`src/rtl/traffic_light_ctrl.sv`:
```
// traffic_light_ctrl
// Two-road intersection controller. A single state register sequences the
// main and auxiliary lights through green, yellow and all-red clearance
// phases. The phase countdown advances only on the external tick strobe.
// A latched pedestrian request trims the main green. Night mode flashes
// yellow on both roads. All outputs are decoded from registered state, so
// a conflicting green pair cannot be produced.
//
// Parameter constraints: every duration lies in 1..2^W-1 and T_PED <= T_MG.

module traffic_light_ctrl #(
    parameter int W     = 5,
    parameter int T_MG  = 15,
    parameter int T_MY  = 3,
    parameter int T_AR  = 2,
    parameter int T_AG  = 7,
    parameter int T_AY  = 3,
    parameter int T_PED = 5
) (
    input  logic         clk,
    input  logic         RST,
    input  logic         tick,
    input  logic         ped_req,
    input  logic         night,
    output logic [2:0]   light_main,
    output logic [2:0]   light_aux,
    output logic         walk,
    output logic [W-1:0] remain,
    output logic [2:0]   phase
);

    // Phase codes are visible on the phase output, so they are fixed.
    typedef enum logic [2:0] {
        ST_MG    = 3'd0,
        ST_MY    = 3'd1,
        ST_AR1   = 3'd2,
        ST_AG    = 3'd3,
        ST_AY    = 3'd4,
        ST_AR2   = 3'd5,
        ST_NIGHT = 3'd6
    } state_t;

    // Durations resized once to the countdown width.
    localparam logic [W-1:0] DUR_MG  = W'(T_MG);
    localparam logic [W-1:0] DUR_MY  = W'(T_MY);
    localparam logic [W-1:0] DUR_AR  = W'(T_AR);
    localparam logic [W-1:0] DUR_AG  = W'(T_AG);
    localparam logic [W-1:0] DUR_AY  = W'(T_AY);
    localparam logic [W-1:0] DUR_PED = W'(T_PED);
    localparam logic [W-1:0] CNT_ONE = W'(1);

    // Lamp encodings, {G,Y,R}.
    localparam logic [2:0] LAMP_G   = 3'b100;
    localparam logic [2:0] LAMP_Y   = 3'b010;
    localparam logic [2:0] LAMP_R   = 3'b001;
    localparam logic [2:0] LAMP_OFF = 3'b000;

    state_t         state_q, state_d;
    logic [W-1:0]   cnt_q, cnt_d;
    logic           ped_pend_q, ped_pend_d;
    logic           blink_q, blink_d;

    // Last tick of the current phase; every phase transition except the
    // night exit happens on this condition.
    logic           phaseEnd;
    // Pedestrian request seen either from the latch or in this very cycle.
    logic           pedActive;

    assign phaseEnd  = tick && (cnt_q == CNT_ONE);
    assign pedActive = ped_pend_q || ped_req;

    // State register: reset lands in main green with a full count.
    always_ff @(posedge clk) begin
        if (RST) begin
            state_q    <= ST_MG;
            cnt_q      <= DUR_MG;
            ped_pend_q <= 1'b0;
            blink_q    <= 1'b0;
        end else begin
            state_q    <= state_d;
            cnt_q      <= cnt_d;
            ped_pend_q <= ped_pend_d;
            blink_q    <= blink_d;
        end
    end

    // Next-state logic: phase sequencing, countdown, pedestrian latch and
    // night-mode blink.
    always_comb begin
        state_d    = state_q;
        cnt_d      = cnt_q;
        ped_pend_d = ped_pend_q;
        blink_d    = blink_q;

        // The button is remembered everywhere except while dark; entries
        // into AG or NIGHT below override this and clear the latch.
        if (ped_req && (state_q != ST_NIGHT)) begin
            ped_pend_d = 1'b1;
        end

        case (state_q)
            ST_MG: begin
                if (phaseEnd) begin
                    state_d = ST_MY;
                    cnt_d   = DUR_MY;
                end else if (tick && pedActive && (cnt_q > DUR_PED)) begin
                    cnt_d = DUR_PED;
                end else if (tick) begin
                    cnt_d = cnt_q - CNT_ONE;
                end
            end

            ST_MY: begin
                if (phaseEnd) begin
                    state_d = ST_AR1;
                    cnt_d   = DUR_AR;
                end else if (tick) begin
                    cnt_d = cnt_q - CNT_ONE;
                end
            end

            ST_AR1: begin
                if (phaseEnd) begin
                    ped_pend_d = 1'b0;
                    if (night) begin
                        state_d = ST_NIGHT;
                        cnt_d   = CNT_ONE;
                        blink_d = 1'b0;
                    end else begin
                        state_d = ST_AG;
                        cnt_d   = DUR_AG;
                    end
                end else if (tick) begin
                    cnt_d = cnt_q - CNT_ONE;
                end
            end

            ST_AG: begin
                if (phaseEnd) begin
                    state_d = ST_AY;
                    cnt_d   = DUR_AY;
                end else if (tick) begin
                    cnt_d = cnt_q - CNT_ONE;
                end
            end

            ST_AY: begin
                if (phaseEnd) begin
                    state_d = ST_AR2;
                    cnt_d   = DUR_AR;
                end else if (tick) begin
                    cnt_d = cnt_q - CNT_ONE;
                end
            end

            ST_AR2: begin
                if (phaseEnd) begin
                    if (night) begin
                        state_d    = ST_NIGHT;
                        cnt_d      = CNT_ONE;
                        blink_d    = 1'b0;
                        ped_pend_d = 1'b0;
                    end else begin
                        state_d = ST_MG;
                        cnt_d   = DUR_MG;
                    end
                end else if (tick) begin
                    cnt_d = cnt_q - CNT_ONE;
                end
            end

            ST_NIGHT: begin
                // The count is parked at 1 while dark; leaving goes through
                // a full clearance so both roads see red before main green.
                if (tick) begin
                    blink_d = ~blink_q;
                    if (!night) begin
                        state_d = ST_AR2;
                        cnt_d   = DUR_AR;
                    end
                end
            end

            default: begin
                state_d    = ST_MG;
                cnt_d      = DUR_MG;
                ped_pend_d = 1'b0;
                blink_d    = 1'b0;
            end
        endcase
    end

    // Output decode: lamps, walk, countdown and phase code from registers only.
    always_comb begin
        light_main = LAMP_R;
        light_aux  = LAMP_R;
        walk       = 1'b0;
        remain     = cnt_q;
        phase      = state_q;

        case (state_q)
            ST_MG: begin
                light_main = LAMP_G;
                light_aux  = LAMP_R;
            end
            ST_MY: begin
                light_main = LAMP_Y;
                light_aux  = LAMP_R;
            end
            ST_AR1, ST_AR2: begin
                light_main = LAMP_R;
                light_aux  = LAMP_R;
            end
            ST_AG: begin
                light_main = LAMP_R;
                light_aux  = LAMP_G;
                walk       = 1'b1;
            end
            ST_AY: begin
                light_main = LAMP_R;
                light_aux  = LAMP_Y;
            end
            ST_NIGHT: begin
                light_main = blink_q ? LAMP_OFF : LAMP_Y;
                light_aux  = blink_q ? LAMP_OFF : LAMP_Y;
            end
            default: begin
                light_main = LAMP_R;
                light_aux  = LAMP_R;
            end
        endcase
    end

endmodule

```
`config.mk`:
```
export PLATFORM = ihp-sg13g2
export DESIGN_NAME = traffic_light_ctrl
export DESIGN_NICKNAME = d
export VERILOG_FILES = /design/src/rtl/traffic_light_ctrl.sv
export SDC_FILE = /design/constraint.sdc
export NUM_CORES = 1
export LEC_CHECK = 0
export ABC_AREA = 1
export BUFFER_PORTS_ARGS = -buffer_cell sg13g2_buf_2
export CAP_MARGIN = 20
export CORE_AREA = 35 35 98 101
export DETAILED_ROUTE_END_ITERATION = 16
export DIE_AREA = 0 0 133 136
export PLACE_DENSITY = 0.61
export SLEW_MARGIN = 20
export SYNTH_ARGS = -nofsm -noshare
export SYNTH_HDL_FRONTEND = slang
export SYNTH_SLANG_ARGS = --single-unit
```
`constraint.sdc`:
```
create_clock -name clk -period 1.59 [get_ports clk]
set_input_delay 0.159 -clock clk [delete_from_list [all_inputs] [get_ports clk]]
set_output_delay 0.159 -clock clk [all_outputs]
set_load 0.01 [all_outputs]
```
=== Word level (Yosys, flattened, before mapping) ===
Index checks and enable logic that the tools add are counted.

* Flip-flop bits (word level): 10
* Output and inout bits: 15
* Logic and storage cells: 75

* Add/sub/neg operators: 1
* $lt $le $gt $ge: 1
* Equality and inequality tests: 18
* Multiplexer cells: 36
* Bitwise logic cells: 2
* Reduce and logical (&&, ||, !) cells: 13

{| class="wikitable"
|+ Operator list
! cell !! count
|-
| $mux 5 || 9
|-
| $mux 3 || 11
|-
| $pmux 5 s6 || 1
|-
| $pmux 3 s7 || 1
|-
| $pmux 3 s3 || 2
|-
| $ne 2x2->1 const B || 8
|-
| $eq 3x3->1 const B || 3
|-
| $mux 1 || 8
|-
| $reduce_and 8->1 || 1
|-
| $eq 3x2->1 const B || 2
|-
| $pmux 1 s3 || 2
|-
| $eq 5x1->1 const B || 1
|-
| $gt 5x3->1 const B || 1
|-
| $reduce_or 5->1 || 1
|-
| $sub 5x1->5 const B || 1
|-
| $logic_and 1x1->1 || 4
|-
| $mux 4 || 1
|-
| $ne 2x1->1 const B || 2
|-
| $reduce_and 4->1 || 1
|-
| $reduce_or 2->1 || 2
|-
| $reduce_or 4->1 || 1
|-
| $eq 3x1->1 const B || 1
|-
| $logic_not 3->1 || 1
|-
| $ne 3x3->1 const B || 1
|-
| 4 further kinds || 5
|}

=== Logic depth before layout (Yosys ltp) ===
Gate-level depths: netlist of the first run.

* Word-level depth: 6
* Mapped depth: 9
* Gate-level depth less buffers: 9

=== Worst setup path after synthesis of the first run ===
Ideal clock, no wire load.

* Kind: register to register
* Start: register state_q[0], in the netlist phase[0]
* End: register blink_q
* Library setup time: 118 ps
* Arrival time: 824 ps
* Required time: 1472 ps
* Path slack: 648 ps
* Stages on the path, launching flop included: 10
* Path buffers: 0
* Path through: dfrbpq_1 > inv_4 > nand2_1 > nor2_1 > nor2_1 > nor2_2 > nor3_2 > nand2_1 > nand2_1 > nor2_1

* Cells in the longest elaborated chain, start to end: 4

{| class="wikitable"
|+ Ends and longest elaborated chain
! what !! line !! source
|-
| start, declared || 58 || <nowiki>state_t state_q, state_d;</nowiki>
|-
| start signal, assigned || 80 || <nowiki>state_q <= state_d;</nowiki>
|-
| $eq 3x3->1 (tied with other cells) || 101 || <nowiki>case (state_q)</nowiki>
|-
| $reduce_or 2->1 (no source line) or $reduce_or 4->1 (tied branches) || -- ||
|-
| $ne 2x1->1 (no source line) or $not 1->1 (tied branches) || -- ||
|-
| $reduce_and 4->1 (no source line) || -- ||
|-
| end signal, assigned || 83 || <nowiki>blink_q <= blink_d;</nowiki>
|-
| end, declared || 61 || <nowiki>logic blink_q, blink_d;</nowiki>
|}

Parallel ways exist; a longest one is shown, timed or not.
A chain may end at the register's enable or synchronous reset.

=== Worst setup path after layout of the first run ===
* Start: register state_q[1], in the netlist phase[1]
* End: output port light_aux[1]

* Cells in the longest elaborated chain, start to end: 2

{| class="wikitable"
|+ Ends and longest elaborated chain
! what !! line !! source
|-
| $eq 3x3->1 or $eq 3x2->1 (tied branches) || 201 || <nowiki>case (state_q)</nowiki>
|-
| $pmux 3 s3 (*) || 201 ||
|-
| end, declared || 26 || <nowiki>output logic [2:0] light_aux,</nowiki>
|}

Every way passes the cells marked *; elsewhere a longest branch is shown, timed or not.

==> flow_metrics.py, run 1 <==
metrics = {
    "cells_and_area": {
        "syn_to_final_growth_pct": 18.36,
        "drive_above_1_share": 0.2000,
        "n_fill_cell": 267,
        "fin_nets": 162,
        "final_cells": 155,
        "n_antenna_cell": 0,
    },
    "die": {
        "dieWidth_um": 133,
        "row_count": 16,
        "start_util": 0.3793,
        "dieArea_um2": 18090,
        "core-area_um2": 3803,
        "n_tap_cell": 0,
        "die_y_um": 136,
        "io_pins": 20,
    },
    "global_route": {
        "grt_usage": 0.02468,
        "grt_first_pass_wirelength_um": 5011,
        "antenna_found_initial": 0,
        "grt_max_degree": 9,
        "grt_overflow": 0,
        "grt_pass1_vias": 830,
    },
    "sta": {
        "skew_ns": 0.004848,
        "drv_slew": 0,
        "slew_headroom": 0.9101,
        "fmax_mhz": 798.9,
        "hold_viol_final": 0,
        "grt_setup_unrepaired": "false",
        "period_minus_slack_ns": 1.252,
        "drv_fanout": 0,
        "tightest_slew_ns": 0.2254,
        "tns_ns": 0,
        "post-route-period-util": 0.7872,
        "finalSetupViolCount": 0,
    },
    "yosys": {
        "syn_area_per_cell_um2": 11.63,
        "synth_area_um2": 1442,
        "yosys-top-cells-area": "dfrbpq_1 (34%), nand2_1 (14%), nor2_1 (10%)",
        "synth-simple-area-share": 0.4189,
        "yosys-top-cells-count": "nand2_1 (28), nor2_1 (20), inv_1 (13)",
        "synth.distinct_cells": 20,
        "synth_comb_area_leader": "simple AND/OR/NAND/NOR gates",
        "ys_warn_count": 1,
        "yosysMostFrequentCell": "nand2_1",
        "synth_seq_cells": 10,
        "ys_seq_area_frac": 0.3396,
        "synth_xor_xnor_area_share": 0.04025,
        "netlist_instances": 124,
        "synth_compound_area_frac": 0.1345,
        "synth.largest_area_cell": "dfrbpq_1",
        "synth.top_cell.area_share": 0.3396,
        "synth_top_flop_cell": "dfrbpq_1",
        "synth.area.mux_share": 0,
    },
    "drt": {
        "via_per_inst": 5.303,
        "drt-initial-drc-count": 65,
        "first_pass_iters": 4,
        "route.detailed.drc": 0,
        "num_vias": 822,
        "wl_um": 3250,
        "routedWlPerCell_um": 20.97,
        "ant_nets": 0,
    },
    "power_and_ir_drop": {
        "cellLeakagePower_nw": 131.7,
        "ir_drop_mv": 3.494,
        "p_per_area_nw_per_um2": 290.8,
    },
    "clocking": {
        "cts_resized": 0,
        "insertion_delay_ns": 0.17,
        "cts_made_buffers": 3,
        "hold_buffers": 0,
        "cts_root_buf": "buf_2",
        "cts_sinks": 10,
        "cts_setup_buffers": 0,
        "cts_tree": "built",
        "clk_pin_slew_ns": 0.07,
        "h-tree-depth": 1,
        "cts_buffer_depth": 2,
    },
    "place": {
        "port_buffers": 19,
        "place_congestion": 0.4926,
        "place_inst": 152,
        "dpl.hpwl_um": 2819,
    },
    "critical_path": {
        "cp.arrival_ns": 1.09,
        "crit_fanout": 7,
        "required_ns": 1.43,
        "crit_type": "flip-flop to output pin",
        "critPathMaxStageDelay_ns": 0.22,
        "crit_slowest_cell": "dfrbpq_1",
        "crit_path_start_kind": "flip-flop",
        "cpLargestDelayFamily": "simple AND/OR/NAND/NOR gates",
        "crit_chain": "buf_1 > nand2_2 > nor2_2 > nand2b_1 > nand2_1 > buf_2",
        "end_kind": "output pin",
        "cp_num_buf_inv": 2,
    },
    "hold_path": {
        "hold_path_class": "input port to flip-flop",
    },
    "run_status": {
        "outcome": "completed",
    },
    "job": {
        "drv_cap": 0,
    },
}
-- layer usage --
metal | track usage | wire [um] | vias up
Metal5 | 0 | 0 | -
Metal4 | 0 | 38 | 0
Metal3 | 0.03967 | 1419 | 11
Metal2 | 0.06161 | 1791 | 354
Metal1 | - | - | 457
-- power breakdown --
part,switching (mW),internal [mW],total (mW)
Combinational,0.0303,0.0241,0.0544
Clock,0.0574,0.0377,0.0953
Sequential,0.00763,0.339,0.347
-- cell families after synthesis --
family | Yosys count
and+or+nand+nor | 73
AOI/OAI and AO/OA | 21
buffers and inverters | 15
DFF | 10
xor gates and xnor gates | 4
other | 1
-- worst reg2reg max path, stage delays in order, from the launching register on --
cell	delay, ns
dfrbpq_1	0.22
buf_1	0.16
nand2_2	0.10
nor2_2	0.15
o21ai_1	0.16
inv_1	0.13
a22oi_1	0.10
nor2_1	0.06
-- sequential cells by signal, summed over array words and instances, names as in the netlist --
name	flops
blink_q	1
ped_pend_q	1
phase	3
remain	5
-- placed cells by master (no fill, tap or decap), types with 4 or more instances in the layout --
cell type	instances
nor2_1	20
o21ai_1	7
buf_2	22
a21oi_1	12
nor2_2	4
dfrbpq_1	10
inv_1	13
nor3_1	4
tiehi	10
nand3_1	7
nand2_1	28
-- stage by stage --
| stage | area (um^2) | worst slack [ns] | power (mW) | hold slack (ns) | util |
|---|---|---|---|---|---|
| detailed placement | 1680 | 0.3852 | 0.4081 | 0.2873 | 0.4418 |
| finish | 1707 | 0.3383 | 0.4964 | 0.1755 | 0.4490 |
| global route | 1707 | 0.2313 | 0.5122 | 0.1918 | 0.4490 |
| floorplan | 1508 | 0.6483 | 0.3867 | 0.2149 | - |
| global placement | 1680 | 0.4294 | 0.4080 | 0.2814 | 0.4418 |
| CTS | 1707 | 0.3099 | 0.5012 | 0.1820 | 0.4490 |
-- cell type report --
class	instances	area (um^2)	area share
Multi-Input combinational cell	98	856.4	0.5016
Sequential cell	10	489.9	0.2869
Timing Repair Buffer	20	179.6	0.1052
Inverter	14	81.65	0.04782
Tie cell	10	72.58	0.04251
Clock buffer	3	27.22	0.01594
-- path summary, 6_finish.rpt --
check	end	startpoint	cells past startpoint	slack (ns)
setup reg to reg	remain[4]	phase[1]	7	0.38
hold / removal	phase[1]	RST	2	0.18
setup / recovery	light_aux[1]	phase[1]	6	0.34
hold reg to reg	ped_pend_q	ped_pend_q	2	0.30
Power figures use the tool's default switching activity.
==> run 2: changes to the inputs <==
- ABC_AREA: 1 -> 0
- PLACE_DENSITY: 0.61 -> 0.64
- clock period: 1.59 -> 1.1 ns (I/O delays scaled with it)
==> run 2 against run 1 <==
First-iteration DRC count up 1.5%. Combinational power up 45%. Worst setup slack got worse by 0.29 ns. Largest cell class unchanged.
==> flow_metrics.py, run 2 <==
metrics = {
    "die": {
        "io_pins": 20,
        "row_count": 16,
        "start_util": 0.3917,
        "die_y_um": 136,
        "dieArea_um2": 18090,
        "n_tap_cell": 0,
        "dieWidth_um": 133,
        "core-area_um2": 3803,
    },
    "global_route": {
        "grt_use_metal2": 0.07556,
        "grt_use_metal3": 0.04514,
        "grt_usage": 0.02961,
        "grt_first_pass_wirelength_um": 6076,
        "grt_overflow": 0,
        "gr-max-usage-layer": "Metal2",
        "antenna_found_initial": 0,
        "grt_max_degree": 9,
        "metal4_usage": 0.001521,
        "grt_pass1_vias": 994,
    },
    "clocking": {
        "cts_made_buffers": 3,
        "hold_buffers": 0,
        "h-tree-depth": 1,
        "clk_pin_slew_ns": 0.07,
        "cts_tree": "built",
        "cts_root_buf": "buf_2",
        "cts_sinks": 10,
        "insertion_delay_ns": 0.17,
        "cts_buffer_depth": 2,
    },
    "drt": {
        "metal3_length_um": 1707,
        "num_vias": 1023,
        "wl_metal2_um": 2102,
        "dr_wl_metal4_um": 170,
        "first_pass_iters": 4,
        "drt-initial-drc-count": 66,
        "wl_um": 3983,
        "via_per_inst": 6.053,
        "route.detailed.drc": 0,
        "ant_nets": 0,
        "routedWlPerCell_um": 23.57,
    },
    "sta": {
        "drv_slew": 0,
        "grt_setup_unrepaired": "true",
        "period_minus_slack_ns": 1.054,
        "slew_headroom": 0.9208,
        "tightest_slew_ns": 0.1985,
        "hold_viol_final": 0,
        "drv_fanout": 0,
        "post-route-period-util": 0.9583,
        "skew_ns": 0.004825,
        "fmax_mhz": 948.6,
        "finalSetupViolCount": 0,
    },
    "cells_and_area": {
        "largest_reg_flops": 5,
        "final_cell_mix": "buf_2 (27), a21oi_1 (17), buf_1 (17), o21ai_1 (13), nand2_1 (12)",
        "fin_nets": 176,
        "drive_above_1_share": 0.2426,
        "final_common_cell": "buf_2",
        "final_area_um2": 1932,
        "n_fill_cell": 233,
        "n_antenna_cell": 0,
        "syn_to_final_growth_pct": 29.72,
    },
    "yosys": {
        "yosys-top-cells-count": "a21oi_1 (17), o21ai_1 (13), nand2_1 (12)",
        "ys_seq_area_frac": 0.3289,
        "yosysMostFrequentCell": "a21oi_1",
        "synth_seq_cells": 10,
        "synth_area_um2": 1490,
        "syn_area_per_cell_um2": 12.52,
        "netlist_instances": 119,
        "synth.largest_area_cell": "dfrbpq_1",
        "synth.top_cell.area_share": 0.3289,
        "synth_top_flop_cell": "dfrbpq_1",
        "ys_warn_count": 1,
        "synth.distinct_cells": 26,
        "yosys-top-cells-area": "dfrbpq_1 (33%), a21oi_1 (10%), o21ai_1 (7.9%)",
    },
    "critical_path": {
        "crit_fanout": 5,
        "crit_path_start_kind": "flip-flop",
        "crit_slowest_cell": "dfrbpq_1",
        "end_kind": "flip-flop",
        "worstReg2RegEnd": "remain[4]",
        "r2r_cells": 6,
        "crit_chain": "buf_2 > or2_1 > nor3_1 > nor2b_1 > o21ai_1 > a21oi_1",
        "r2r_setup_slack_ns": 0.05,
        "cp.arrival_ns": 1.10,
        "critPathMaxStageDelay_ns": 0.21,
        "reg2reg_from": "remain[0]",
        "crit_type": "flip-flop to flip-flop",
        "required_ns": 1.14,
    },
    "place": {
        "dpl.hpwl_um": 3187,
        "port_buffers": 19,
        "dpl_cell_area_um2": 1833,
        "place_congestion": 0.4679,
    },
    "power_and_ir_drop": {
        "ir_drop_mv": 2.825,
        "total_power_mw": 0.7107,
        "cellLeakagePower_nw": 124.1,
        "p_per_area_nw_per_um2": 367.8,
    },
    "hold_path": {
        "hold_end": "remain[4]",
        "hold_depth": 2,
        "hold_path_class": "input port to flip-flop",
        "hp-start": "RST",
    },
    "job": {
        "drv_cap": 0,
    },
    "run_status": {
        "outcome": "completed",
    },
}
run 2: cell types whose count changed after synthesis, moves of 4 or more:
cell	delta
a21oi_1	+5
inv_1	-8
nand2_1	-16
nor2_1	-12
nor2_2	-4
nor2b_1	+5
o21ai_1	+6
run 2: cell families (layout without fill, tap and decap cells):
| group | count (synthesis) | in the layout | share of synthesized area |
|---|---|---|---|
| and+or+nand+nor | 56 | 56 | 0.3289 |
| AOI/OAI and AO/OA | 40 | 40 | 0.2667 |
| DFF | 10 | 10 | 0.3289 |
| buffers and inverters | 10 | 51 | 0.04873 |
| other | 1 | 10 | 0.004873 |
| xor gates and xnor gates | 1 | 1 | 0.009745 |
| muxes | 1 | 1 | 0.01218 |
run 2: metal layers:
| layer | vias to the layer above | part of all wire |
|---|---|---|
| Metal3 | 34 | 0.43 |
| Metal1 | 518 | - |
| Metal4 | 2 | 0.043 |
| Metal5 | - | 0.0010 |
| Metal2 | 469 | 0.53 |
run 2: per-stage QoR:
| step | instances | utilization | hold slack [ns] | setup WS [ns] | setup TNS [ns] |
|---|---|---|---|---|---|
| detailed placement | 162 | 0.4819 | 0.2961 | 0.01474 | 0 |
| floorplan | 128 | - | 0.2498 | 0.1129 | 0 |
| global route | 169 | 0.5081 | 0.1208 | -0.01872 | -0.03743 |
| finish | 169 | 0.5081 | 0.1129 | 0.04586 | 0 |
| global placement | 162 | 0.4819 | 0.2948 | 0.06845 | 0 |
| CTS | 167 | 0.4933 | 0.1173 | 0.01217 | 0 |
run 2: how the worst max path moves through the flow:
stage / startpoint / endpoint / cells past startpoint
2_1_floorplan: phase[2] / remain[2] / 5
6_report: remain[0] / remain[4] / 6
5_1_grt: phase[1] / remain[3] / 7
3_3_place_gp: tick / remain[1] / 6
4_1_cts: phase[2] / phase[1] / 5
3_5_place_dp: tick / phase[1] / 6
run 2: where the power goes:
group	switching [mW]	internal [mW]
registers	0.00695	0.487
logic	0.0469	0.0323
clock network	0.0834	0.0545
total	0.137	0.573
run 2: layout make-up:
cell class	count	area, um^2	area share
inverter	5	29.03	0.01502
sequential	10	495.3	0.2563
clock buffer	3	27.22	0.01408
timing repair buffer	43	370.1	0.1915
tie	10	72.58	0.03756
multi-input combinational	98	938.0	0.4854
run 2: critical path, delay by kind of cell (launching register included):
family / cells / cell delay, ns
AOI/OAI and AO/OA: 2 / 0.14
buffers and inverters: 1 / 0.11
DFF: 1 / 0.21
and+or+nand+nor: 3 / 0.47
run 2: what timing repair did:
item	CTS	global route
setup endpoints to repair	4	12
gates resized for setup	1	16
pin swaps	1	1
setup buffers	2	2
cloned	0	0
